File: src/rtl/serial_frame_tx_if.sv
// Parallel-load / serial-out bundle between a frame source and the serial transmitter.
interface serial_frame_tx_if #(
  parameter int WIDTH = 8
);
  logic [WIDTH-1:0] d;
  logic             ld;
  logic             tx;
  logic             busy;
  logic             done;

  modport master (output d, ld, input tx, busy, done);
  modport slave  (input d, ld, output tx, busy, done);
endinterface

File: src/rtl/serial_frame_tx.sv
// Serial frame transmitter: start bit, data LSB first, optional even parity, stop bit.
// All state moves on the falling edge of c; every output comes straight from a flop.
//
// state | meaning
// IDLE  | line high, waiting for ld
// START | line low for one bit period
// DATA  | shifting out the latched word, LSB first
// PAR   | even-parity bit of the latched word
// STOP  | line high for one bit period, done in its last cycle
module serial_frame_tx #(
  parameter int WIDTH  = 8,
  parameter int DIV    = 16,
  parameter int PARITY = 0
) (
  input  logic               c,
  input  logic               re_,
  serial_frame_tx_if.slave   bus
);

  localparam int DCW = (DIV > 1) ? $clog2(DIV) : 1;
  localparam int BCW = (WIDTH > 1) ? $clog2(WIDTH) : 1;
  localparam logic [DCW-1:0] DIV_LAST = DCW'(DIV - 1);
  localparam logic [BCW-1:0] BIT_LAST = BCW'(WIDTH - 1);

  typedef enum logic [2:0] {IDLE, START, DATA, PAR, STOP} state_t;

  state_t           state_q, state_n;
  logic [DCW-1:0]   div_q, div_n;
  logic [BCW-1:0]   bit_q, bit_n;
  logic [WIDTH-1:0] sh_q, sh_n;
  logic             par_q, par_n;
  logic             tx_q, tx_n;
  logic             busy_q, busy_n;
  logic             done_q, done_n;
  logic             div_last;

  assign div_last = (div_q == DIV_LAST);

  always_comb begin
    state_n = state_q;
    div_n   = div_q;
    bit_n   = bit_q;
    sh_n    = sh_q;
    par_n   = par_q;
    case (state_q)
      IDLE: begin
        if (bus.ld) begin
          state_n = START;
          div_n   = '0;
          sh_n    = bus.d;
          par_n   = ^bus.d;
        end
      end
      START: begin
        if (div_last) begin
          div_n   = '0;
          bit_n   = '0;
          state_n = DATA;
        end else begin
          div_n = div_q + 1'b1;
        end
      end
      DATA: begin
        if (div_last) begin
          div_n = '0;
          sh_n  = sh_q >> 1;
          if (bit_q == BIT_LAST) begin
            bit_n   = '0;
            state_n = (PARITY != 0) ? PAR : STOP;
          end else begin
            bit_n = bit_q + 1'b1;
          end
        end else begin
          div_n = div_q + 1'b1;
        end
      end
      PAR: begin
        if (div_last) begin
          div_n   = '0;
          state_n = STOP;
        end else begin
          div_n = div_q + 1'b1;
        end
      end
      STOP: begin
        if (div_last) begin
          div_n   = '0;
          state_n = IDLE;
        end else begin
          div_n = div_q + 1'b1;
        end
      end
      default: state_n = IDLE;
    endcase

    // Outputs are decoded from the next state so they land in flops with zero extra latency.
    tx_n = 1'b1;
    case (state_n)
      START:   tx_n = 1'b0;
      DATA:    tx_n = sh_n[0];
      PAR:     tx_n = par_n;
      default: tx_n = 1'b1;
    endcase
    busy_n = (state_n != IDLE);
    done_n = (state_n == STOP) && (div_n == DIV_LAST);
  end

  always_ff @(negedge c) begin
    if (!re_) begin
      state_q <= IDLE;
      div_q   <= '0;
      bit_q   <= '0;
      sh_q    <= '0;
      par_q   <= 1'b0;
      tx_q    <= 1'b1;
      busy_q  <= 1'b0;
      done_q  <= 1'b0;
    end else begin
      state_q <= state_n;
      div_q   <= div_n;
      bit_q   <= bit_n;
      sh_q    <= sh_n;
      par_q   <= par_n;
      tx_q    <= tx_n;
      busy_q  <= busy_n;
      done_q  <= done_n;
    end
  end

  assign bus.tx   = tx_q;
  assign bus.busy = busy_q;
  assign bus.done = done_q;

endmodule

File: src/flat_wrapper.sv
// flat-port wrapper written by rule: the top's interface ports become plain ports
module serial_frame_tx_flat 
#(
  parameter int WIDTH  = 8,
  parameter int DIV    = 16,
  parameter int PARITY = 0
)
  (c, re_, bus_d, bus_ld, bus_tx, bus_busy, bus_done);
  serial_frame_tx_if #(.WIDTH(WIDTH)) bus_i ();
  input  logic c;
  input  logic re_;
  input wire logic [$bits(bus_i.d)-1:0] bus_d;
  input wire logic [$bits(bus_i.ld)-1:0] bus_ld;
  output wire logic [$bits(bus_i.tx)-1:0] bus_tx;
  output wire logic [$bits(bus_i.busy)-1:0] bus_busy;
  output wire logic [$bits(bus_i.done)-1:0] bus_done;
  assign bus_i.d = bus_d;
  assign bus_i.ld = bus_ld;
  assign bus_tx = bus_i.tx;
  assign bus_busy = bus_i.busy;
  assign bus_done = bus_i.done;
  serial_frame_tx #(.WIDTH(WIDTH), .DIV(DIV), .PARITY(PARITY)) u_core (.c(c), .re_(re_), .bus(bus_i));
endmodule
File: config.mk
export PLATFORM = asap7
export DESIGN_NAME = serial_frame_tx_flat
export DESIGN_NICKNAME = d
export VERILOG_FILES = /design/src/rtl/serial_frame_tx_if.sv /design/src/rtl/serial_frame_tx.sv /design/src/flat_wrapper.sv
export SDC_FILE = /design/constraint.sdc
export NUM_CORES = 1
export LEC_CHECK = 0
export BUFFER_PORTS_ARGS = -buffer_cell BUFx3_ASAP7_75t_R
export CAP_MARGIN = 20
export CORE_ASPECT_RATIO = 1.5
export CORE_MARGIN = 1.2
export CORE_UTILIZATION = 40
export CORNER = BC
export DETAILED_ROUTE_END_ITERATION = 8
export RECOVER_POWER = 100
export REMOVE_ABC_BUFFERS = 1
export SYNTH_ARGS = -nofsm -noshare
export SYNTH_HDL_FRONTEND = slang
export SYNTH_SLANG_ARGS = --single-unit
File: constraint.sdc
# times in ps, capacitances in fF
create_clock -name c -period 180 [get_ports c]
set_input_delay 36 -clock c [delete_from_list [all_inputs] [get_ports c]]
set_output_delay 36 -clock c [all_outputs]
set_load 2 [all_outputs]
==> results.md, run 1 <==
* Count of fill cells added during filler insertion at 241
* Final setup violation count at 19
* Deepest clock path buffer count at 2
* Overflow after GRT at 0
* Amount of wire on M4 after detailed routing at 18 um
* Antenna-violating nets left at 0
* Fraction of post-synthesis cell area in the top cell type by area at 0.353
* Area added between synthesis and finish at 32.8%
* Floorplan die width at 7.90 um
* Clock input transition at the sequential cells of the worst setup and hold paths at 25 ps
* Critical Path AT at 189 ps
* Setup crit start kind: flip-flop
* Failing checks: negative setup slack
* Worst Path Class, Setup: flip-flop to output pin
* Most common cell in the netlist: DFFLQNx1_ASAP7_75t_R
* Primary FF master, synth: DFFLQNx1_ASAP7_75t_R
* Synth Area per Inst at 0.127 sq um
* Count of placed standard cells in the final layout, fillers left out at 239
* H-Tree Level Count at 1
* DP HPWL at 258 um
* Core Footprint at 44.2 sq um
* Fraction of layout cells with a size suffix above 1 at 0.520
* Sort of element at the end of the critical path: output pin
* Via count of the first global-routing pass at 1294
* Yosys warning total at 1
* Die area at 84.2 sq um
* Fin. max-slew vios at 0
* Inserted Clock Buffers at 3
* PnR Total Power at 0.000405 W
* Sequential share of the synthesized area at 0.353
* Vias after detailed routing at 1299
* Total number of clock tree sinks at 22
* Effective utilization at floorplan at 0.411
* Final estimated routing congestion in global placement at 0.461
* Inst Count DP at 228
* Cell types occupying the most area after synthesis: DFFLQNx1_ASAP7_75t_R, XNOR2x2_ASAP7_75t_R, OA21x2_ASAP7_75t_R
* Most numerous cell types in the synthesized netlist: DFFLQNx1_ASAP7_75t_R, INVx1_ASAP7_75t_R, AND3x1_ASAP7_75t_R, OA21x2_ASAP7_75t_R, AND2x2_ASAP7_75t_R
* Final-report hold violation count at 0
* DRC marker count from the first detailed-route iteration at 27
* LEAKAGE at 16.8 nW
* Router iterations before antenna repair at 2
* Worst Max-Slew Pin Slew at 41.8 ps
* Overall global routing resource usage at 0.0522
* Final setup skew at 2.43 ps
* Floorplan die height at 10.7 um
* PwrDens at 16800 nW/um^2
* Fraction of the core area covered by cells at the end of the flow at 0.546
* Mapped Area at 18.2 sq um
* Largest net degree at the start of global routing at 15
* Share of flip-flops with an asynchronous set or reset at 0
* Worst relative slew slack at 0.869
* CTS Root Buffer Type: BUFx2_ASAP7_75t_R
* Largest fanout on the critical path at 1
* Result of the run: finished with violations
* Worst-Skew Late Latency at 36 ps
* Routed length per placed instance at 1.38 um
* Clock tree from TritonCTS: built
* Worst setup slack after layout at -45.0 ps
* Biggest area consumer among synthesized cells: DFFLQNx1_ASAP7_75t_R
* Cells after synthesis at 143
* Number of max-capacitance violations reported at 0
* Wire length of the first global-routing pass at 560 um
* #FFs+latches synth at 22
* Data required time at the worst endpoint at 144 ps
* M2 Routed Length at 111 um
* Wire length after detailed routing at 331 um
* Number of diodes added for antenna fixing at 0
* Number of vias per cell after detailed routing at 5.44
* WL M3 at 195 um
* Unique cell type count in the Yosys netlist at 29
* Row Count at 30
* Post-detailed-route DRC marker count at 0
* Class of the most critical hold timing path: flip-flop to flip-flop
* # port buffers at 13
* Final net count at 191
* I/O pin count at 14
* Unrepaired setup endpoints after global routing: yes
* VDD IR max at 0.00607 V
area by class of cell:
class                   count  area [sq um]  share of cell area
multi-input cells          91          10.2               0.424
flip-flops and latches     22          6.42               0.266
repair buffers             41          4.40               0.182
well taps                  60          1.75              0.0725
inverters                  21         0.991              0.0411
clock buffers               4         0.335              0.0139
sequential cells by signal, summed over array words and instances (netlist names):
signal / cells
u_core.bit_q: 3
u_core.bus.busy: 1
u_core.bus.tx: 1
u_core.bus.done: 1
u_core.sh_q: 8
u_core.par_q: 1
u_core.state_q: 3
u_core.div_q: 4
per-stage QoR:
stage / hold slack, ps / area [sq um] / setup slack [ps] / TNS [ps]
2_1_floorplan: 52.3 / 17.2 / -80.3 / -1005
4_1_cts: 52.7 / 24.0 / -45.4 / -457
5_1_grt: 56.3 / 24.1 / -48.8 / -645
3_5_place_dp: 54.5 / 22.0 / -75.7 / -1107
6_report: 52.2 / 24.1 / -45.0 / -594
3_3_place_gp: 53.9 / 22.0 / -73.3 / -1071
cell families (layout without fill, tap and decap cells):
kind of cell,count (synthesis),count (layout),synth area share
xor+xnor,9,9,0.0795
simple gates,48,48,0.245
compound gates,34,34,0.219
flops,22,22,0.353
buf+inv,30,66,0.104
path summary, 6_finish.rpt:
path	slack [ps]	end	cells after the start	start
max reg2reg	-4	u_core.bus.busy$_SDFF_NN0_	6	u_core.state_q[0]$_SDFF_NN0_
max	-45	bus_tx	2	u_core.bus.tx$_SDFF_NN1_
min	52	u_core.sh_q[1]$_SDFFE_NN0P_	3	u_core.sh_q[2]$_SDFFE_NN0P_
min reg2reg	52	u_core.sh_q[1]$_SDFFE_NN0P_	3	u_core.sh_q[2]$_SDFFE_NN0P_
routing by layer:
layer | up-vias | share of wire | GRT usage
M7 | - | 0 | 0
M6 | 0 | 0 | 0
M5 | 0 | 0.018 | 0.0169
M4 | 9 | 0.054 | 0.0162
M3 | 39 | 0.59 | 0.123
M2 | 697 | 0.34 | 0.0931
M1 | 554 | - | -
where the power goes:
part	total, W	switching [W]	leakage [nW]	internal [W]
registers	0.000196	0.00000343	3.57	0.000193
clock network	0.0000961	0.0000599	0.217	0.0000361
logic	0.000113	0.0000431	13.0	0.0000695
placed cells by master, fill, tap and decap left out, drive strengths merged:
master,n
BUF,45
DFFLQN,22
INV,21
AND3,10
OA21,10
AND2,9
XNOR2,8
NOR2,6
OR3,6
AO21,5
NAND2,5
AO22,5
OA211,4
AOI21,4
OR2,4
AND5,3
OR4,2
OA31,2
AND4,2
OAI21,2
AO32,1
AOI22,1
OR5,1
XOR2,1
worst max-delay path: stages (launching register included):
cell and delay [ps]:
DFFLQNx1_ASAP7_75t_R 42, INVx1_ASAP7_75t_R 7, BUFx3_ASAP7_75t_R 13
repair_timing:
item	4_1_cts	5_1_grt
setup buffers	6	1
hold buffers	0	0
pin swaps	18	8
gates resized for setup	33	7
endpoints found under the hold margin	0	0
gates cloned	0	0
setup endpoints to repair	19	20
Power figures use the tool's default switching activity.
==> inputs of run 2 (changes only) <==
Settings changed: PLACE_DENSITY set to 0.68.
==> run 2 against run 1 <==
Effect of this change:
- the flow still finishes with violations (negative setup slack)
- non-clock buffer count decreased by 1
- register-to-register slack about the same
- clock power decreased by 0.4%
- die area unchanged
- cell count decreased by 0.42%
- design area about the same
- combinational power about the same
- critical path depth unchanged
- global-route usage decreased by 0.14 points
- routed wire length increased by 2.1%
==> results.md, run 2 (synthesis gave the netlist of run 1 again) <==
* Result of the run: finished with violations
* Failing checks: negative setup slack
* Worst relative slew slack at 0.862 (-0.00727)
* Final setup skew at 2.46 ps (+0.0372 ps)
* Largest fanout on the critical path at 1 (unchanged)
* Worst Path Class, Setup: flip-flop to output pin
* Count of hold buffers inserted by post-cts repair at 0 (unchanged)
* Worst setup slack for register-to-register paths at -5 ps (about the same)
* Setup total negative slack at -540 ps (+53.8 ps)
* Design Area, Final at 24.1 sq um (about the same)
* Number of max-capacitance violations reported at 0 (unchanged)
* Longest individual stage delay on the worst path at 42 ps (about the same)
* Clock tree from TritonCTS: built
* Data required time at the worst endpoint at 144 ps (about the same)
* Via count of the first global-routing pass at 1305 (+0.85%)
* Deepest clock path buffer count at 2 (unchanged)
* Cells on Worst Hold Path at 3 (unchanged)
* Clock input transition at the sequential cells of the worst setup and hold paths at 25 ps (about the same)
* Area added between synthesis and finish at 32.9% (about the same)
* Final setup violation count at 19 (unchanged)
* Core Footprint at 44.2 sq um (unchanged)
* Floorplan die height at 10.7 um (unchanged)
* Overall global routing resource usage at 0.0508 (-0.00139)
* Fraction of layout cells with a size suffix above 1 at 0.489 (-0.0308)
* Endpoint of the worst hold-timing path: u_core.sh_q[1]$_SDFFE_NN0P_
* Effective utilization at floorplan at 0.411 (unchanged)
* Die area at 84.2 sq um (unchanged)
* Placement-stage cell area at 21.9 sq um (-0.66%)
* Wire length of the first global-routing pass at 549 um (-2.0%)
* Number of buffers and inverters on the critical path at 2 (unchanged)
* Total number of clock tree sinks at 22 (unchanged)
* Cell at the slowest stage of the critical path: DFFLQNx1_ASAP7_75t_R
* Worst Max-Slew Pin Slew at 44.1 ps (+2.33 ps)
* Class of the most critical hold timing path: flip-flop to flip-flop
* Antenna-violating nets left at 0 (unchanged)
* Fraction of the core area covered by cells at the end of the flow at 0.547 (about the same)
* Most used cells in the layout excluding fill and tap cells: BUFx3_ASAP7_75t_R, DFFLQNx1_ASAP7_75t_R, INVx1_ASAP7_75t_R
* # port buffers at 13 (unchanged)
* Max reg flops at 8 (unchanged)
* Unrepaired setup endpoints after global routing: yes
* Launch instance of the worst min-delay path: u_core.sh_q[2]$_SDFFE_NN0P_
* Startpoint of the most critical register-to-register path: u_core.div_q[1]$_SDFF_NN0_
* Fin. max-slew vios at 0 (unchanged)
* Wire length after detailed routing at 338 um (+2.1%)
* Endpoint of the worst-slack reg-to-reg timing path: u_core.bus.tx$_SDFF_NN1_
* Number of vias per cell after detailed routing at 5.50 (+1.2%)
* Row Count at 30 (unchanged)
* Final estimated routing congestion in global placement at 0.477 (+3.4%)
* DRC marker count from the first detailed-route iteration at 34 (+26%)
* LEAKAGE at 16.5 nW (-1.8%)
* Vias after detailed routing at 1309 (+0.77%)
* Final-report hold violation count at 0 (unchanged)
* Floorplan die width at 7.90 um (unchanged)
* Worst setup slack after layout at -45.1 ps (-0.118 ps)
* Number of diodes added for antenna fixing at 0 (unchanged)
* Cells on worst reg2reg path at 5 (-1)
* Critical Path AT at 189 ps (about the same)
* Post-detailed-route DRC marker count at 0 (unchanged)
* CTS Root Buffer Type: BUFx2_ASAP7_75t_R
* Critical Path, Cell by Cell: INVx1 -> BUFx3
* Cell family with the largest share of critical-path delay: flip-flops
* Routed length per placed instance at 1.42 um (+2.5%)
* Overflow after GRT at 0 (unchanged)
* VDD IR max at 0.00704 V (+16%)
* Top reg by flops: u_core.sh_q
* H-Tree Level Count at 1 (unchanged)
* Count of fill cells added during filler insertion at 248 (+2.9%)
* Router iterations before antenna repair at 2 (unchanged)
* I/O pin count at 14 (unchanged)
* Inserted Clock Buffers at 3 (unchanged)
* Top Registers: u_core.sh_q: 8 flops, u_core.div_q: 4 flops
* Worst-Skew Late Latency at 36 ps (about the same)
* Sort of element at the end of the critical path: output pin
* Leading cell type in the layout, fill and taps excluded: BUFx3_ASAP7_75t_R
* Final net count at 190 (-0.52%)
* PwrDens at 16700 nW/um^2 (-0.48%)
* Setup crit start kind: flip-flop
* DP HPWL at 256 um (-0.85%)
* Setup crit start: u_core.bus.busy$_SDFF_NN0_
* Largest net degree at the start of global routing at 13 (-2)
[run 2: metal layers]
layer,global-route usage,share of wire,vias up,routed length (um)
M3,0.118,0.59,33,198
M2,0.0921,0.35,716,117
M7,0,0,-,0
M1,-,-,552,-
M6,0,0,0,0
M4,0.0177,0.044,8,15
M5,0.0154,0.018,0,6
[run 2: through the flow]
| stage | hold slack (ps) | worst slack, ps | power [W] | instances |
|---|---|---|---|---|
| after floorplan | 52.3 | -80.3 | 0.000265 | 134 |
| after global placement | 53.8 | -69.5 | 0.000292 | 227 |
| after detailed placement | 54.4 | -72.3 | 0.000293 | 227 |
| after CTS | 50.5 | -45.1 | 0.000399 | 236 |
| after global routing | 54.7 | -49.7 | 0.000412 | 238 |
| final | 52.0 | -45.1 | 0.000403 | 238 |
[run 2: where the power goes]
group | switching, W | total (W) | leakage [nW] | internal (W)
combinational | 0.0000428 | 0.000111 | 12.7 | 0.0000685
sequential | 0.00000340 | 0.000196 | 3.57 | 0.000193
clock | 0.0000596 | 0.0000957 | 0.217 | 0.0000361
total | 0.000106 | 0.000403 | 16.5 | 0.000297
[run 2: area by class of cell]
class                      count  area (sq um)  share of cell area
clock buffer                   4         0.335              0.0139
sequential                    22          6.42               0.266
timing repair buffer          40          4.42               0.183
inverter                      21         0.991              0.0411
tap                           60          1.75              0.0725
multi-input combinational     91          10.2               0.424
[run 2: what timing repair did]
action | in CTS | in global routing
setup buffers | 4 | 2
pin swaps | 17 | 15
cloned | 1 | 0
gates resized for setup | 31 | 7
setup endpoints to repair | 19 | 20
[run 2: worst max-delay path by stage]
stage / slack (ps) / cells past startpoint / end
6_report: -45 / 2 / bus_busy
5_1_grt: -50 / 2 / bus_busy
4_1_cts: -45 / 2 / bus_busy
3_5_place_dp: -72 / 6 / u_core.bus.tx$_SDFF_NN1_
3_3_place_gp: -69 / 6 / u_core.bus.tx$_SDFF_NN1_
2_1_floorplan: -80 / 5 / u_core.bus.tx$_SDFF_NN1_
[run 2: worst register-to-register path, delay by kind of cell, from the launching register on]
kind | cells | stage delay [ps]
flip-flops | 1 | 46
AND/OR/NAND/NOR | 5 | 131
==> inputs of run 3 (changes only) <==
Settings changed: MAX_ROUTING_LAYER set to M5.
==> run 3 against run 2 <==
Effect of this change:
- the run still ends with negative setup slack unresolved
- routed wire length decreased by 2.1%
- clock skew increased by 0.64 ps
- count of clock-buffer cells in the layout unchanged
- non-clock buffer count decreased by 2
- global-route usage increased by 1.8 points
- critical path type unchanged
- critical endpoint unchanged
- largest power group unchanged
==> results.md, run 3 (synthesis gave the netlist of run 1 again) <==
* Floorplan die height at 10.7 um (unchanged)
* Wire length of the first global-routing pass at 567 um (+3.3%)
* Endpoint of the worst-slack reg-to-reg timing path: u_core.bus.tx$_SDFF_NN1_
* Cell at the slowest stage of the critical path: DFFLQNx1_ASAP7_75t_R
* Overall global routing resource usage at 0.0685 (+0.0176)
* Worst setup slack after layout at -44.7 ps (+0.428 ps)
* Worst Max-Slew Pin Slew at 42.7 ps (-1.43 ps)
* Core Footprint at 44.2 sq um (unchanged)
* Worst-Skew Late Latency at 36 ps (about the same)
* M2 Routed Length at 125 um (+6.8%)
* Routed length per placed instance at 1.40 um (-1.2%)
* Final setup violation count at 19 (unchanged)
* Clock tree from TritonCTS: built
* Cells on worst reg2reg path at 5 (unchanged)
* Via count of the first global-routing pass at 1325 (+1.5%)
* H-Tree Level Count at 1 (unchanged)
* Total number of clock tree sinks at 22 (unchanged)
* Final estimated routing congestion in global placement at 0.524 (+10%)
* DRC marker count from the first detailed-route iteration at 38 (+12%)
* Router iterations before antenna repair at 2 (unchanged)
* Amount of wire on M4 after detailed routing at 9 um (-40%)
* Final setup skew at 3.11 ps (+0.644 ps)
* Critical Path, Cell by Cell: INVx1 -> BUFx3
* Cells on Worst Hold Path at 3 (unchanged)
* Longest individual stage delay on the worst path at 42 ps (about the same)
* Number of diodes added for antenna fixing at 0 (unchanged)
* Wire length after detailed routing at 331 um (-2.1%)
* Setup total negative slack at -557 ps (-17.5 ps)
* Worst setup path endpoint: bus_busy
* Overflow after GRT at 0 (unchanged)
* Startpoint of the most critical register-to-register path: u_core.div_q[1]$_SDFF_NN0_
* Fraction of the core area covered by cells at the end of the flow at 0.548 (+0.00165)
* Deepest clock path buffer count at 2 (unchanged)
* Count of hold buffers inserted by post-cts repair at 0 (unchanged)
* WP depth at 2 (unchanged)
* Number of max-capacitance violations reported at 0 (unchanged)
* Floorplan die width at 7.90 um (unchanged)
* Largest fanout on the critical path at 1 (unchanged)
* Inserted Clock Buffers at 3 (unchanged)
* Critical Path AT at 189 ps (about the same)
* Vias after detailed routing at 1267 (-3.2%)
* PnR Total Power at 0.000405 W (+0.56%)
* Worst relative slew slack at 0.867 (+0.00447)
* I/O pin count at 14 (unchanged)
* Unrepaired setup endpoints after global routing: yes
* Post-detailed-route DRC marker count at 0 (unchanged)
* Largest net degree at the start of global routing at 13 (unchanged)
* Setup crit start kind: flip-flop
* Antenna-violating nets left at 0 (unchanged)
* Data required time at the worst endpoint at 144 ps (about the same)
* CTS Root Buffer Type: BUFx2_ASAP7_75t_R
* Effective utilization at floorplan at 0.411 (unchanged)
* Top reg by flops: u_core.sh_q
* Most used cells in the layout excluding fill and tap cells: BUFx3_ASAP7_75t_R, DFFLQNx1_ASAP7_75t_R, INVx1_ASAP7_75t_R
* Pre-CTS setup slack at -72.2 ps (+0.144 ps)
* Die area at 84.2 sq um (unchanged)
* # port buffers at 13 (unchanged)
* Area used by sequential logic in the layout at 6.42 sq um (unchanged)
* WL M3 at 190 um (-4.0%)
* Fraction of layout cells with a size suffix above 1 at 0.517 (+0.0283)
* Fin. max-slew vios at 0 (unchanged)
* Sort of element at the end of the critical path: output pin
* Row Count at 30 (unchanged)
* Design Area, Final at 24.2 sq um (+0.30%)
* Final net count at 188 (-1.1%)
* Number of buffers and inverters on the critical path at 2 (unchanged)
* Worst Path Class, Setup: flip-flop to output pin
* Clock input transition at the sequential cells of the worst setup and hold paths at 25 ps (about the same)
* Max reg flops at 8 (unchanged)
* Setup crit start: u_core.bus.busy$_SDFF_NN0_
* Final-report hold violation count at 0 (unchanged)
* Failing checks: negative setup slack
* Worst setup slack for register-to-register paths at -4 ps (about the same)
* DP HPWL at 255 um (-0.35%)
* LEAKAGE at 16.7 nW (+1.0%)
* Area added between synthesis and finish at 33.3%
* Class of the most critical hold timing path: flip-flop to flip-flop
* Count of fill cells added during filler insertion at 241 (-2.8%)
* Result of the run: finished with violations
* Number of vias per cell after detailed routing at 5.37 (-2.4%)
* PwrDens at 16700 nW/um^2 (+0.25%)
* Cell family with the largest share of critical-path delay: flip-flops
* Multi-input logic area at 10.5 sq um (+2.1%)
* VDD IR max at 0.00702 V (-0.28%)
* Top Registers: u_core.sh_q: 8 flops, u_core.div_q: 4 flops
* Placement-stage cell area at 21.9 sq um (unchanged)
==> run 3: cell count changes in the layout (fill, tap and decap cells not counted) <==
cell	before	now
AO22x1_ASAP7_75t_R	5	0
AO22x2_ASAP7_75t_R	0	5
BUFx3_ASAP7_75t_R	25	22
BUFx4f_ASAP7_75t_R	1	2
NOR2x1_ASAP7_75t_R	5	4
NOR2x2_ASAP7_75t_R	1	2
OR2x2_ASAP7_75t_R	2	1
OR2x6_ASAP7_75t_R	1	2
==> run 3: worst register-to-register path: cells and delay by family, from the launching register on <==
family	cells	stage delay [ps]
flops	1	46
simple gates	5	131
==> run 3: worst min-delay path by stage <==
stage | start | slack, ps | end
2_1_floorplan | u_core.sh_q[2]$_SDFFE_NN0P_ | 52 | u_core.sh_q[1]$_SDFFE_NN0P_
3_3_place_gp | u_core.sh_q[2]$_SDFFE_NN0P_ | 54 | u_core.sh_q[1]$_SDFFE_NN0P_
3_5_place_dp | u_core.sh_q[1]$_SDFFE_NN0P_ | 54 | u_core.sh_q[1]$_SDFFE_NN0P_
4_1_cts | u_core.sh_q[2]$_SDFFE_NN0P_ | 51 | u_core.sh_q[1]$_SDFFE_NN0P_
5_1_grt | u_core.sh_q[2]$_SDFFE_NN0P_ | 56 | u_core.sh_q[1]$_SDFFE_NN0P_
6_report | u_core.sh_q[2]$_SDFFE_NN0P_ | 51 | u_core.sh_q[1]$_SDFFE_NN0P_
==> run 3: report_power, final <==
part	leakage [nW]	switching, W	internal [W]
sequential	3.57	0.00000341	0.000193
combinational	12.9	0.0000436	0.0000699
clock	0.217	0.0000597	0.0000362
==> run 3: area by class of cell <==
class                   count  share of cell area
multi-input cells          91               0.432
flip-flops and latches     22               0.265
repair buffers             38               0.176
well taps                  60              0.0722
inverters                  21              0.0409
clock buffers               4              0.0138
==> run 3: routing by layer <==
layer  part of all wire  GRT usage  vias to the layer above
M4                0.027     0.0127                        7
M7                    0          -                        -
M3                 0.57      0.122                       24
M6                    0          -                        0
M5                0.015     0.0134                        0
M2                 0.38      0.103                      688
M1                    -          -                      548
==> run 3: stage by stage <==
step | hold slack, ps | instances
after floorplan | 52.3 | 134
after global placement | 53.8 | 227
after detailed placement | 53.8 | 227
after CTS | 50.6 | 234
after global routing | 55.7 | 236
final | 50.7 | 236
==> run 3: timing repair <==
item	in CTS	in global routing
pin swaps	27	10
gates cloned	1	0
endpoints found under the setup margin	19	20
resized for setup	34	12
setup buffers	2	2
hold endpoints to repair	0	0
